$ cat src/rtl/voice_phase_sequencer.sv
// voice_phase_sequencer: per-frame voice scheduler and phase accumulator.
// Each sample tick walks all voices through a read/compute/write-back pipeline,
// presenting index, wave select and top phase bits to the wavetable stage.
// Note/control updates enter through a single-entry holding register.
module voice_phase_sequencer #(
    parameter int unsigned NUM_VOICES = 16,
    parameter int unsigned PHASE_W    = 24
) (
    input  logic               i_clk,
    input  logic               i_reset_n,
    input  logic               i_sample_tick,
    input  logic               i_upd_valid,
    output logic               o_upd_ready,
    input  logic [7:0]         i_upd_voice,
    input  logic [PHASE_W-1:0] i_upd_delta,
    input  logic [3:0]         i_upd_wave,
    input  logic               i_upd_gate,
    output logic [7:0]         o_voice_index,
    output logic [1:0]         o_pipeline_state,
    output logic [9:0]         o_phase,
    output logic [3:0]         o_wave_select,
    output logic               o_voice_active,
    output logic               o_frame_busy,
    output logic               o_frame_done,
    output logic               o_tick_overrun
);

    typedef enum logic [1:0] {
        ST_S0   = 2'd0,
        ST_S1   = 2'd1,
        ST_S2   = 2'd2,
        ST_IDLE = 2'd3
    } state_t;

    state_t state_q, state_d;
    logic [7:0] voice_q, voice_d;
    logic done_q, done_d;
    logic overrun_q, overrun_d;

    logic [PHASE_W-1:0] acc_q   [NUM_VOICES];
    logic [PHASE_W-1:0] acc_d   [NUM_VOICES];
    logic [PHASE_W-1:0] delta_q [NUM_VOICES];
    logic [PHASE_W-1:0] delta_d [NUM_VOICES];
    logic [3:0]         wave_q  [NUM_VOICES];
    logic [3:0]         wave_d  [NUM_VOICES];
    logic [NUM_VOICES-1:0] gate_q, gate_d;

    logic [7:0] out_index_q, out_index_d;
    logic [9:0] out_phase_q, out_phase_d;
    logic [3:0] out_wave_q, out_wave_d;
    logic       out_active_q, out_active_d;

    logic               pend_q, pend_d;
    logic [7:0]         pvoice_q, pvoice_d;
    logic [PHASE_W-1:0] pdelta_q, pdelta_d;
    logic [3:0]         pwave_q, pwave_d;
    logic               pgate_q, pgate_d;

    logic       load_out;
    logic [7:0] rd_voice;
    logic       apply_upd;

    assign apply_upd = pend_q && (state_q == ST_IDLE || state_q == ST_S2);

    // Frame sequencing: next state, voice counter, done/overrun pulses.
    // Output registers are loaded on the edge that enters S0, so S0 already shows the voice.
    always_comb begin
        state_d   = state_q;
        voice_d   = voice_q;
        done_d    = 1'b0;
        overrun_d = i_sample_tick && (state_q != ST_IDLE);
        load_out  = 1'b0;
        rd_voice  = voice_q;
        case (state_q)
            ST_IDLE: begin
                if (i_sample_tick) begin
                    state_d  = ST_S0;
                    voice_d  = '0;
                    load_out = 1'b1;
                    rd_voice = '0;
                end
            end
            ST_S0: state_d = ST_S1;
            ST_S1: state_d = ST_S2;
            ST_S2: begin
                if (voice_q == 8'(NUM_VOICES - 1)) begin
                    state_d = ST_IDLE;
                    done_d  = 1'b1;
                end else begin
                    state_d  = ST_S0;
                    voice_d  = voice_q + 8'd1;
                    load_out = 1'b1;
                    rd_voice = voice_q + 8'd1;
                end
            end
            default: state_d = ST_IDLE;
        endcase
    end

    // Registered wavetable outputs: capture the selected voice's state, hold otherwise.
    always_comb begin
        out_index_d  = out_index_q;
        out_phase_d  = out_phase_q;
        out_wave_d   = out_wave_q;
        out_active_d = out_active_q;
        if (load_out) begin
            out_index_d = rd_voice;
            for (int unsigned i = 0; i < NUM_VOICES; i++) begin
                if (8'(i) == rd_voice) begin
                    out_phase_d  = acc_q[i][PHASE_W-1 -: 10];
                    out_wave_d   = wave_q[i];
                    out_active_d = gate_q[i];
                end
            end
        end
    end

    // Voice state: write-back accumulation, then update merge (update wins on
    // delta/wave/gate; a retrigger overrides the accumulated value).
    always_comb begin
        acc_d   = acc_q;
        delta_d = delta_q;
        wave_d  = wave_q;
        gate_d  = gate_q;
        for (int unsigned i = 0; i < NUM_VOICES; i++) begin
            if (state_q == ST_S2 && 8'(i) == voice_q && gate_q[i]) begin
                acc_d[i] = acc_q[i] + delta_q[i];
            end
            if (apply_upd && 8'(i) == pvoice_q) begin
                delta_d[i] = pdelta_q;
                wave_d[i]  = pwave_q;
                gate_d[i]  = pgate_q;
                if (!gate_q[i] && pgate_q) begin
                    acc_d[i] = '0;
                end
            end
        end
    end

    // Update holding register: accept when empty, clear once applied.
    always_comb begin
        pend_d   = pend_q;
        pvoice_d = pvoice_q;
        pdelta_d = pdelta_q;
        pwave_d  = pwave_q;
        pgate_d  = pgate_q;
        if (apply_upd) begin
            pend_d = 1'b0;
        end
        if (i_upd_valid && !pend_q) begin
            pend_d   = 1'b1;
            pvoice_d = i_upd_voice;
            pdelta_d = i_upd_delta;
            pwave_d  = i_upd_wave;
            pgate_d  = i_upd_gate;
        end
    end

    // State registers with asynchronous clear.
    always_ff @(posedge i_clk or negedge i_reset_n) begin
        if (!i_reset_n) begin
            state_q      <= ST_IDLE;
            voice_q      <= '0;
            done_q       <= 1'b0;
            overrun_q    <= 1'b0;
            for (int unsigned i = 0; i < NUM_VOICES; i++) begin
                acc_q[i]   <= '0;
                delta_q[i] <= '0;
                wave_q[i]  <= '0;
            end
            gate_q       <= '0;
            out_index_q  <= '0;
            out_phase_q  <= '0;
            out_wave_q   <= '0;
            out_active_q <= 1'b0;
            pend_q       <= 1'b0;
            pvoice_q     <= '0;
            pdelta_q     <= '0;
            pwave_q      <= '0;
            pgate_q      <= 1'b0;
        end else begin
            state_q      <= state_d;
            voice_q      <= voice_d;
            done_q       <= done_d;
            overrun_q    <= overrun_d;
            acc_q        <= acc_d;
            delta_q      <= delta_d;
            wave_q       <= wave_d;
            gate_q       <= gate_d;
            out_index_q  <= out_index_d;
            out_phase_q  <= out_phase_d;
            out_wave_q   <= out_wave_d;
            out_active_q <= out_active_d;
            pend_q       <= pend_d;
            pvoice_q     <= pvoice_d;
            pdelta_q     <= pdelta_d;
            pwave_q      <= pwave_d;
            pgate_q      <= pgate_d;
        end
    end

    assign o_upd_ready      = !pend_q;
    assign o_voice_index    = out_index_q;
    assign o_pipeline_state = state_q;
    assign o_phase          = out_phase_q;
    assign o_wave_select    = out_wave_q;
    assign o_voice_active   = out_active_q;
    assign o_frame_busy     = (state_q != ST_IDLE);
    assign o_frame_done     = done_q;
    assign o_tick_overrun   = overrun_q;

endmodule
$ cat config.mk
export PLATFORM = asap7
export DESIGN_NAME = voice_phase_sequencer
export DESIGN_NICKNAME = d
export VERILOG_FILES = /design/src/rtl/voice_phase_sequencer.sv
export SDC_FILE = /design/constraint.sdc
export NUM_CORES = 2
export LEC_CHECK = 0
export ABC_AREA = 1
export ABC_CLOCK_PERIOD_IN_PS = 630
export BUFFER_PORTS_ARGS = -buffer_cell BUFx3_ASAP7_75t_R
export CORE_MARGIN = 1.2
export CORE_UTILIZATION = 55
export CORNER = BC
export DETAILED_ROUTE_END_ITERATION = 8
export GPL_TIMING_DRIVEN = 0
export PLACE_DENSITY = 0.83
export SLEW_MARGIN = 25
export SYNTH_ARGS = -nofsm -noshare
export SYNTH_HDL_FRONTEND = slang
export SYNTH_SLANG_ARGS = --single-unit
$ cat constraint.sdc
# times in ps, capacitances in fF
create_clock -name i_clk -period 630 [get_ports i_clk]
set_input_delay 157.5 -clock i_clk [delete_from_list [all_inputs] [get_ports i_clk]]
set_output_delay 157.5 -clock i_clk [all_outputs]
set_load 1 [all_outputs]
Yosys cells after proc, flatten, opt, wreduce, memory -nomap -nowiden
Cells that the tools add are included.
{"block": "word_totals", "ff_bits": 921, "latchBits": 0, "mem_bits_rw": 0, "rom_bits": 0, "output_inout_bits": 29, "wordCells": 346, "memories": 0}
{"block": "op_classes", "n_addsub": 17, "multipliers": 0, "div": 0, "n_lt_le_gt_ge": 0, "eq_ne": 51, "shift": 0, "muxes": 109, "n_bitwise": 0, "reduce_logical": 92}
{"operator": "24-bit two-way mux", "n": 48}
{"operator": "24-bit adder", "n": 16}
{"operator": "4-bit by 8-bit == test with 1-bit output, first input constant", "n": 24}
{"operator": "10-bit two-way mux", "n": 16}
{"operator": "3-bit by 8-bit == test with 1-bit output, first input constant", "n": 12}
{"operator": "1-bit logical AND", "n": 67}
{"operator": "4-bit two-way mux", "n": 16}
{"operator": "2-bit by 8-bit == test with 1-bit output, first input constant", "n": 6}
{"operator": "1-bit by 8-bit == test with 1-bit output, first input constant", "n": 3}
{"operator": "8-bit logical NOT", "n": 3}
{"operator": "1-bit two-way mux", "n": 22}
{"operator": "1-bit logical NOT", "n": 17}
{"operator": "8-bit two-way mux", "n": 2}
{"operator": "8-bit one-hot mux with 2 select lines", "n": 1}
{"operator": "16-bit nonzero test", "n": 1}
{"operator": "8-bit by 1-bit adder with 8-bit output, second input constant", "n": 1}
{"operator": "8-bit by 4-bit == test with 1-bit output, second input constant", "n": 1}
{"operator": "2-bit one-hot mux with 4 select lines", "n": 1}
{"operator": "2-bit == test, second input constant", "n": 2}
{"operator": "2-bit two-way mux", "n": 2}
{"operator": "2-bit inequality test, second input constant", "n": 2}
{"operator": "2-bit by 1-bit == test with 1-bit output, second input constant", "n": 1}
{"operator": "2-bit logical NOT", "n": 1}
{"operator": "1-bit one-hot mux with 2 select lines", "n": 1}
{"operator": "3 further kinds", "n": 3}

Logic depth before layout (Yosys ltp)
{"block": "logic_depth", "ltp_word": 20, "mapped_depth": 26}

Worst setup path after synthesis
OpenSTA, ideal clock, no wires.
{"block": "synth_timing", "path_type": "input to register", "startpoint": "input i_sample_tick", "endpoint": "register out_phase_q[9], in the netlist o_phase[9]", "arrival_ps": 435.8, "setup_slack_ps": 179.2, "cell_stages": 20, "cell_sequence": "OA21x2 -> BUFx3 -> NOR2x1 -> AOI21x1 -> NOR2x2 -> NAND2x1 -> NOR2x1 -> BUFx2 -> AND2x2 -> OAI21x1 -> AOI21x1 -> OAI21x1 -> AOI21x1 -> OAI21x1 -> AOI21x1 -> OAI21x1 -> AOI21x1 -> OAI21x1 -> AOI21x1 -> OAI21x1"}
{"block": "synth_via", "elab_chain_cells": 18}
{"item": "start: declaration", "line_no": "11", "rtl": "input logic i_sample_tick,"}
{"item": "8-bit two-way mux"}
{"item": "8-bit one-hot mux with 2 select lines", "line_no": "74", "rtl": "case (state_q)"}
{"item": "1-bit by 8-bit == test with 1-bit output", "line_no": "109", "rtl": "if (8'(i) == rd_voice) begin"}
{"item": "10-bit two-way mux (15 in a row)", "line_no": "109"}
{"item": "end signal: assignment", "line_no": "191", "rtl": "out_phase_q <= out_phase_d;"}
{"item": "end: declaration", "line_no": "49", "rtl": "logic [9:0] out_phase_q, out_phase_d;"}
Several ways; a longest one is shown, not always the timed one.
A chain may end at the register's enable or synchronous reset.

Worst setup path in the final report
{"block": "layout_timing", "startpoint": "register state_q[1], in the netlist o_pipeline_state[1]", "endpoint": "register out_phase_q[2], in the netlist o_phase[2]"}
{"block": "layout_via", "elab_chain_cells": 18}
{"item": "start: declaration", "line_no": "35", "rtl": "state_t state_q, state_d;"}
{"item": "start signal: assignment", "line_no": "182", "rtl": "state_q <= state_d;"}
{"item": "2-bit == test", "line_no": "74"}
{"item": "8-bit one-hot mux with 2 select lines *", "line_no": "74"}
{"item": "named net rd_voice[0]", "line_no": "60", "rtl": "logic [7:0] rd_voice;"}
{"item": "1-bit by 8-bit == test with 1-bit output", "line_no": "109"}
{"item": "10-bit two-way mux (15 in a row)", "line_no": "109"}
Mark *: on every way through the listed nets, which the timed path passes. The rest lies on a longest branch.

==> results.sh <==
export IMPL_status="complete, no violations"
export IMPL_hold_buffers=0
export IMPL_cp_required_ps=698
export IMPL_yosysWarnings=1
export IMPL_dieHeight_microns=42.2
export IMPL_fin_crit_sh_pct=77.1
export IMPL_final_core_util_pct=60.9
export IMPL_synth_flop_cell="DFFASRHQNx1"
export IMPL_startpoint="o_pipeline_state[1]"
export IMPL_wl_m2_microns=6310
export IMPL_fill_cells=7487
export IMPL_finalNetCount=7542
export IMPL_viasPerCell=8.00
export IMPL_clock_latency_ps=90
export IMPL_pin_count=70
export IMPL_cts_inserted_buffers=48
export IMPL_final_setup_skew_ps=14.7
export IMPL_rows=146
export IMPL_synthArstFlopShare_pct=100
export IMPL_p_per_area_nw_per_um2=4820
export IMPL_syn_to_final_growth_pct=9.37
export IMPL_wl_m4_microns=3570
export IMPL_cts_setup_buffers=0
export IMPL_syn_area_per_cell_sq_um=0.136
export IMPL_synth_top_area_share_pct=40.0
export IMPL_max_freq_ghz=2.06
export IMPL_synth_seq_cells=921
export IMPL_cts_resized=0
export IMPL_p_total_mw=4.60
export IMPL_routed_wl_microns=21600
export IMPL_crit_top_cell="OAI21x1"
export IMPL_wl_m3_microns=11000
export IMPL_final_min_clock_period_ps=486
export IMPL_min_path_type="register to register"
export IMPL_drive_above_1_share_pct=23.8
export IMPL_reg2reg_slack_ps=144
export IMPL_synthDistinctLibCells=46
export IMPL_cpPeakStageDelay_ps=67
export IMPL_vias=62800
export IMPL_drt_pass1_iterations=5
export IMPL_placed_cell_area_sq_um=933
export IMPL_wire_per_inst_microns=2.75
export IMPL_drt_iter0_markers=1671
export IMPL_peakVddDrop_mv=2.65
export IMPL_critPathKind="register to register"
export IMPL_setup_violations_final=0
export IMPL_post_dp_hpwl_microns=15800
export IMPL_endpoint_kind="register"
export IMPL_worst_path_max_fanout=10
export IMPL_cellLeakagePower_nw=532
export IMPL_grt_max_degree=125
export IMPL_yosysMostFrequentCell="AO21x1"
export IMPL_fp_coreArea_sq_um=1570
export IMPL_die_area_sq_um=1780
export IMPL_multi_input_area_sq_um=474
export IMPL_arrival_ps=554
export IMPL_track_usage_pct=14.1
export IMPL_clock_sink_count=921
export IMPL_yosysTopAreaCell="DFFASRHQNx1"
export IMPL_final_max_slew_viol_count=0
export IMPL_die_x_microns=42.2
export IMPL_r2r_end="o_phase[2]"
export IMPL_r2r_start="o_pipeline_state[1]"
export IMPL_setup_tns_ps=0
export IMPL_yosys_top_cells_count="956 x AO21x1, 921 x DFFASRHQNx1, 878 x NOR2x1, 661 x INVx1, 380 x AND2x2"
export IMPL_start_kind="register"
export IMPL_synth_cells=6398
export IMPL_crit_path_top_delay_cell="DFFASRHQNx1"
export IMPL_holdWs_ps=38.1
export IMPL_clk_pin_slew_ps=18
export IMPL_hold_viol=0
export IMPL_rr_worst_depth=23
export IMPL_regArea_sq_um=349
export IMPL_syn_area_sq_um=873
export IMPL_drcViolationCount=0
export IMPL_worst_pin_slew_ps=264
export IMPL_grt_pass1_vias=54900
export IMPL_grt_overflow=0
export IMPL_grt_pass1_wl_microns=31700
export IMPL_htree_levels=2
export IMPL_maxCapViolCount=0
export IMPL_drtAntennaViolNets=0
export IMPL_slew_headroom_pct=17.6
export IMPL_io_buffers=69
export IMPL_cts_tree="built"
export IMPL_start_util_pct=55.7
export IMPL_ys_top_cells_by_area="DFFASRHQNx1 40%, AO21x1 9.6%, NOR2x1 8.8%"
export IMPL_cp_cell_sequence="INVx3 -> NAND2x2 -> INVx5 -> NAND2x2 -> OAI21x1 -> INVx1 -> NAND2x2 -> NOR2x2 -> NAND2x1 -> NOR2x1 -> BUFx2 -> AND2x2 -> OAI21x1 -> AOI21x1 -> OAI21x1 -> AOI21x1 -> OAI21x1 -> AOI21x1 -> OAI21x1 -> AOI21x1 -> OAI21x1 -> AOI21x1 -> OAI21x1"
export IMPL_critPathCapture="o_phase[2]"
export IMPL_cts_buffer_depth=3
export IMPL_design_area_sq_um=955
export IMPL_num_antenna_cells=0
export IMPL_root_buffer="BUFx8"
export IMPL_rsz0062_at_grt="no"
export IMPL_synth_seq_area_share_pct=40.0
export IMPL_highest_layer="M6"
export IMPL_place_congestion=0.641
[flip-flops by register name, indices dropped and copies added (netlist names)]
name / flops
o_phase: 10
pwave_q: 4
o_wave_select: 4
gate_q: 16
o_tick_overrun: 1
pend_q: 1
o_pipeline_state: 2
acc_q: 384
o_voice_active: 1
o_frame_done: 1
delta_q: 384
pgate_q: 1
o_voice_index: 8
voice_q: 8
pdelta_q: 24
pvoice_q: 8
wave_q: 64
[stage by stage]
stage                     setup WS [ps]  instances
after floorplan                     179       7318
after global placement             -599       7753
after detailed placement           92.9       7763
after CTS                           152       7849
after global routing                136       7852
final                               144       7852
[layout by cell type, fill, tap and decap left out, types with 46 or more instances in the layout]
cell | netlist | final
BUFx16f | 0 | 53
BUFx2 | 249 | 252
AND3x1 | 210 | 210
AO21x1 | 956 | 956
INVx1 | 661 | 661
AO221x1 | 46 | 46
AO32x1 | 55 | 55
AOI21x1 | 289 | 289
FAx1 | 51 | 51
DFFASRHQNx1 | 921 | 921
XOR2x2 | 333 | 333
TIEHIx1 | 1 | 921
OAI21x1 | 193 | 193
NAND2x1 | 374 | 374
OR2x2 | 59 | 59
XNOR2x2 | 134 | 134
BUFx3 | 11 | 79
NOR2x1 | 878 | 878
OA21x2 | 260 | 260
AND2x2 | 380 | 380
OA211x2 | 93 | 93
[final cells by class]
cell class,instances,area share [%]
timing repair buffer,82,1.12
tap,366,1.12
inverter,671,3.10
buffer,269,2.13
clock inverter,23,0.276
clock buffer,63,1.83
tie,921,4.22
multi-input combinational,4536,49.6
sequential,921,36.6
[where the power goes]
group / internal (mW) / leakage [nW] / switching (mW)
Combinational: 0.526 / 420 / 0.699
Clock: 0.820 / 19.3 / 0.826
Sequential: 1.55 / 93.2 / 0.184
Total: 2.89 / 532 / 1.71
[routing by layer]
metal	up-vias	track usage, %
M1	22100	-
M7	-	0
M4	398	3.81
M6	0	0
M3	5313	30.1
M2	35000	31.9
M5	25	2.85
[cell families (layout without fill, tap and decap cells)]
kind of cell	after synthesis	in the layout	synth area share (%)
flops	921	921	40.0
buf+inv	940	1108	5.71
compound gates	1995	1995	23.6
other cells	1	921	0.00501
xor+xnor	467	467	8.58
fa+ha+maj	96	96	1.87
simple gates	1978	1978	20.2
[worst max-delay path: cells and delay by family (launching register included)]
kind	cells	cell delay (ps)
DFF	1	67
and+or+nand+nor	7	152
buffers and inverters	4	92
AOI/OAI and AO/OA	12	143
[worst min path at each step]
stage	start	endpoint	slack, ps	cells after the start
2_1_floorplan	acc_q[1]	acc_q[1]	36	1
3_3_place_gp	acc_q[2]	acc_q[2]	38	1
3_5_place_dp	acc_q[2]	acc_q[2]	38	1
4_1_cts	acc_q[2]	acc_q[2]	38	1
5_1_grt	acc_q[2]	acc_q[2]	39	1
6_report	acc_q[2]	acc_q[2]	38	1
No activity file was read; power rests on OpenSTA's default activity.
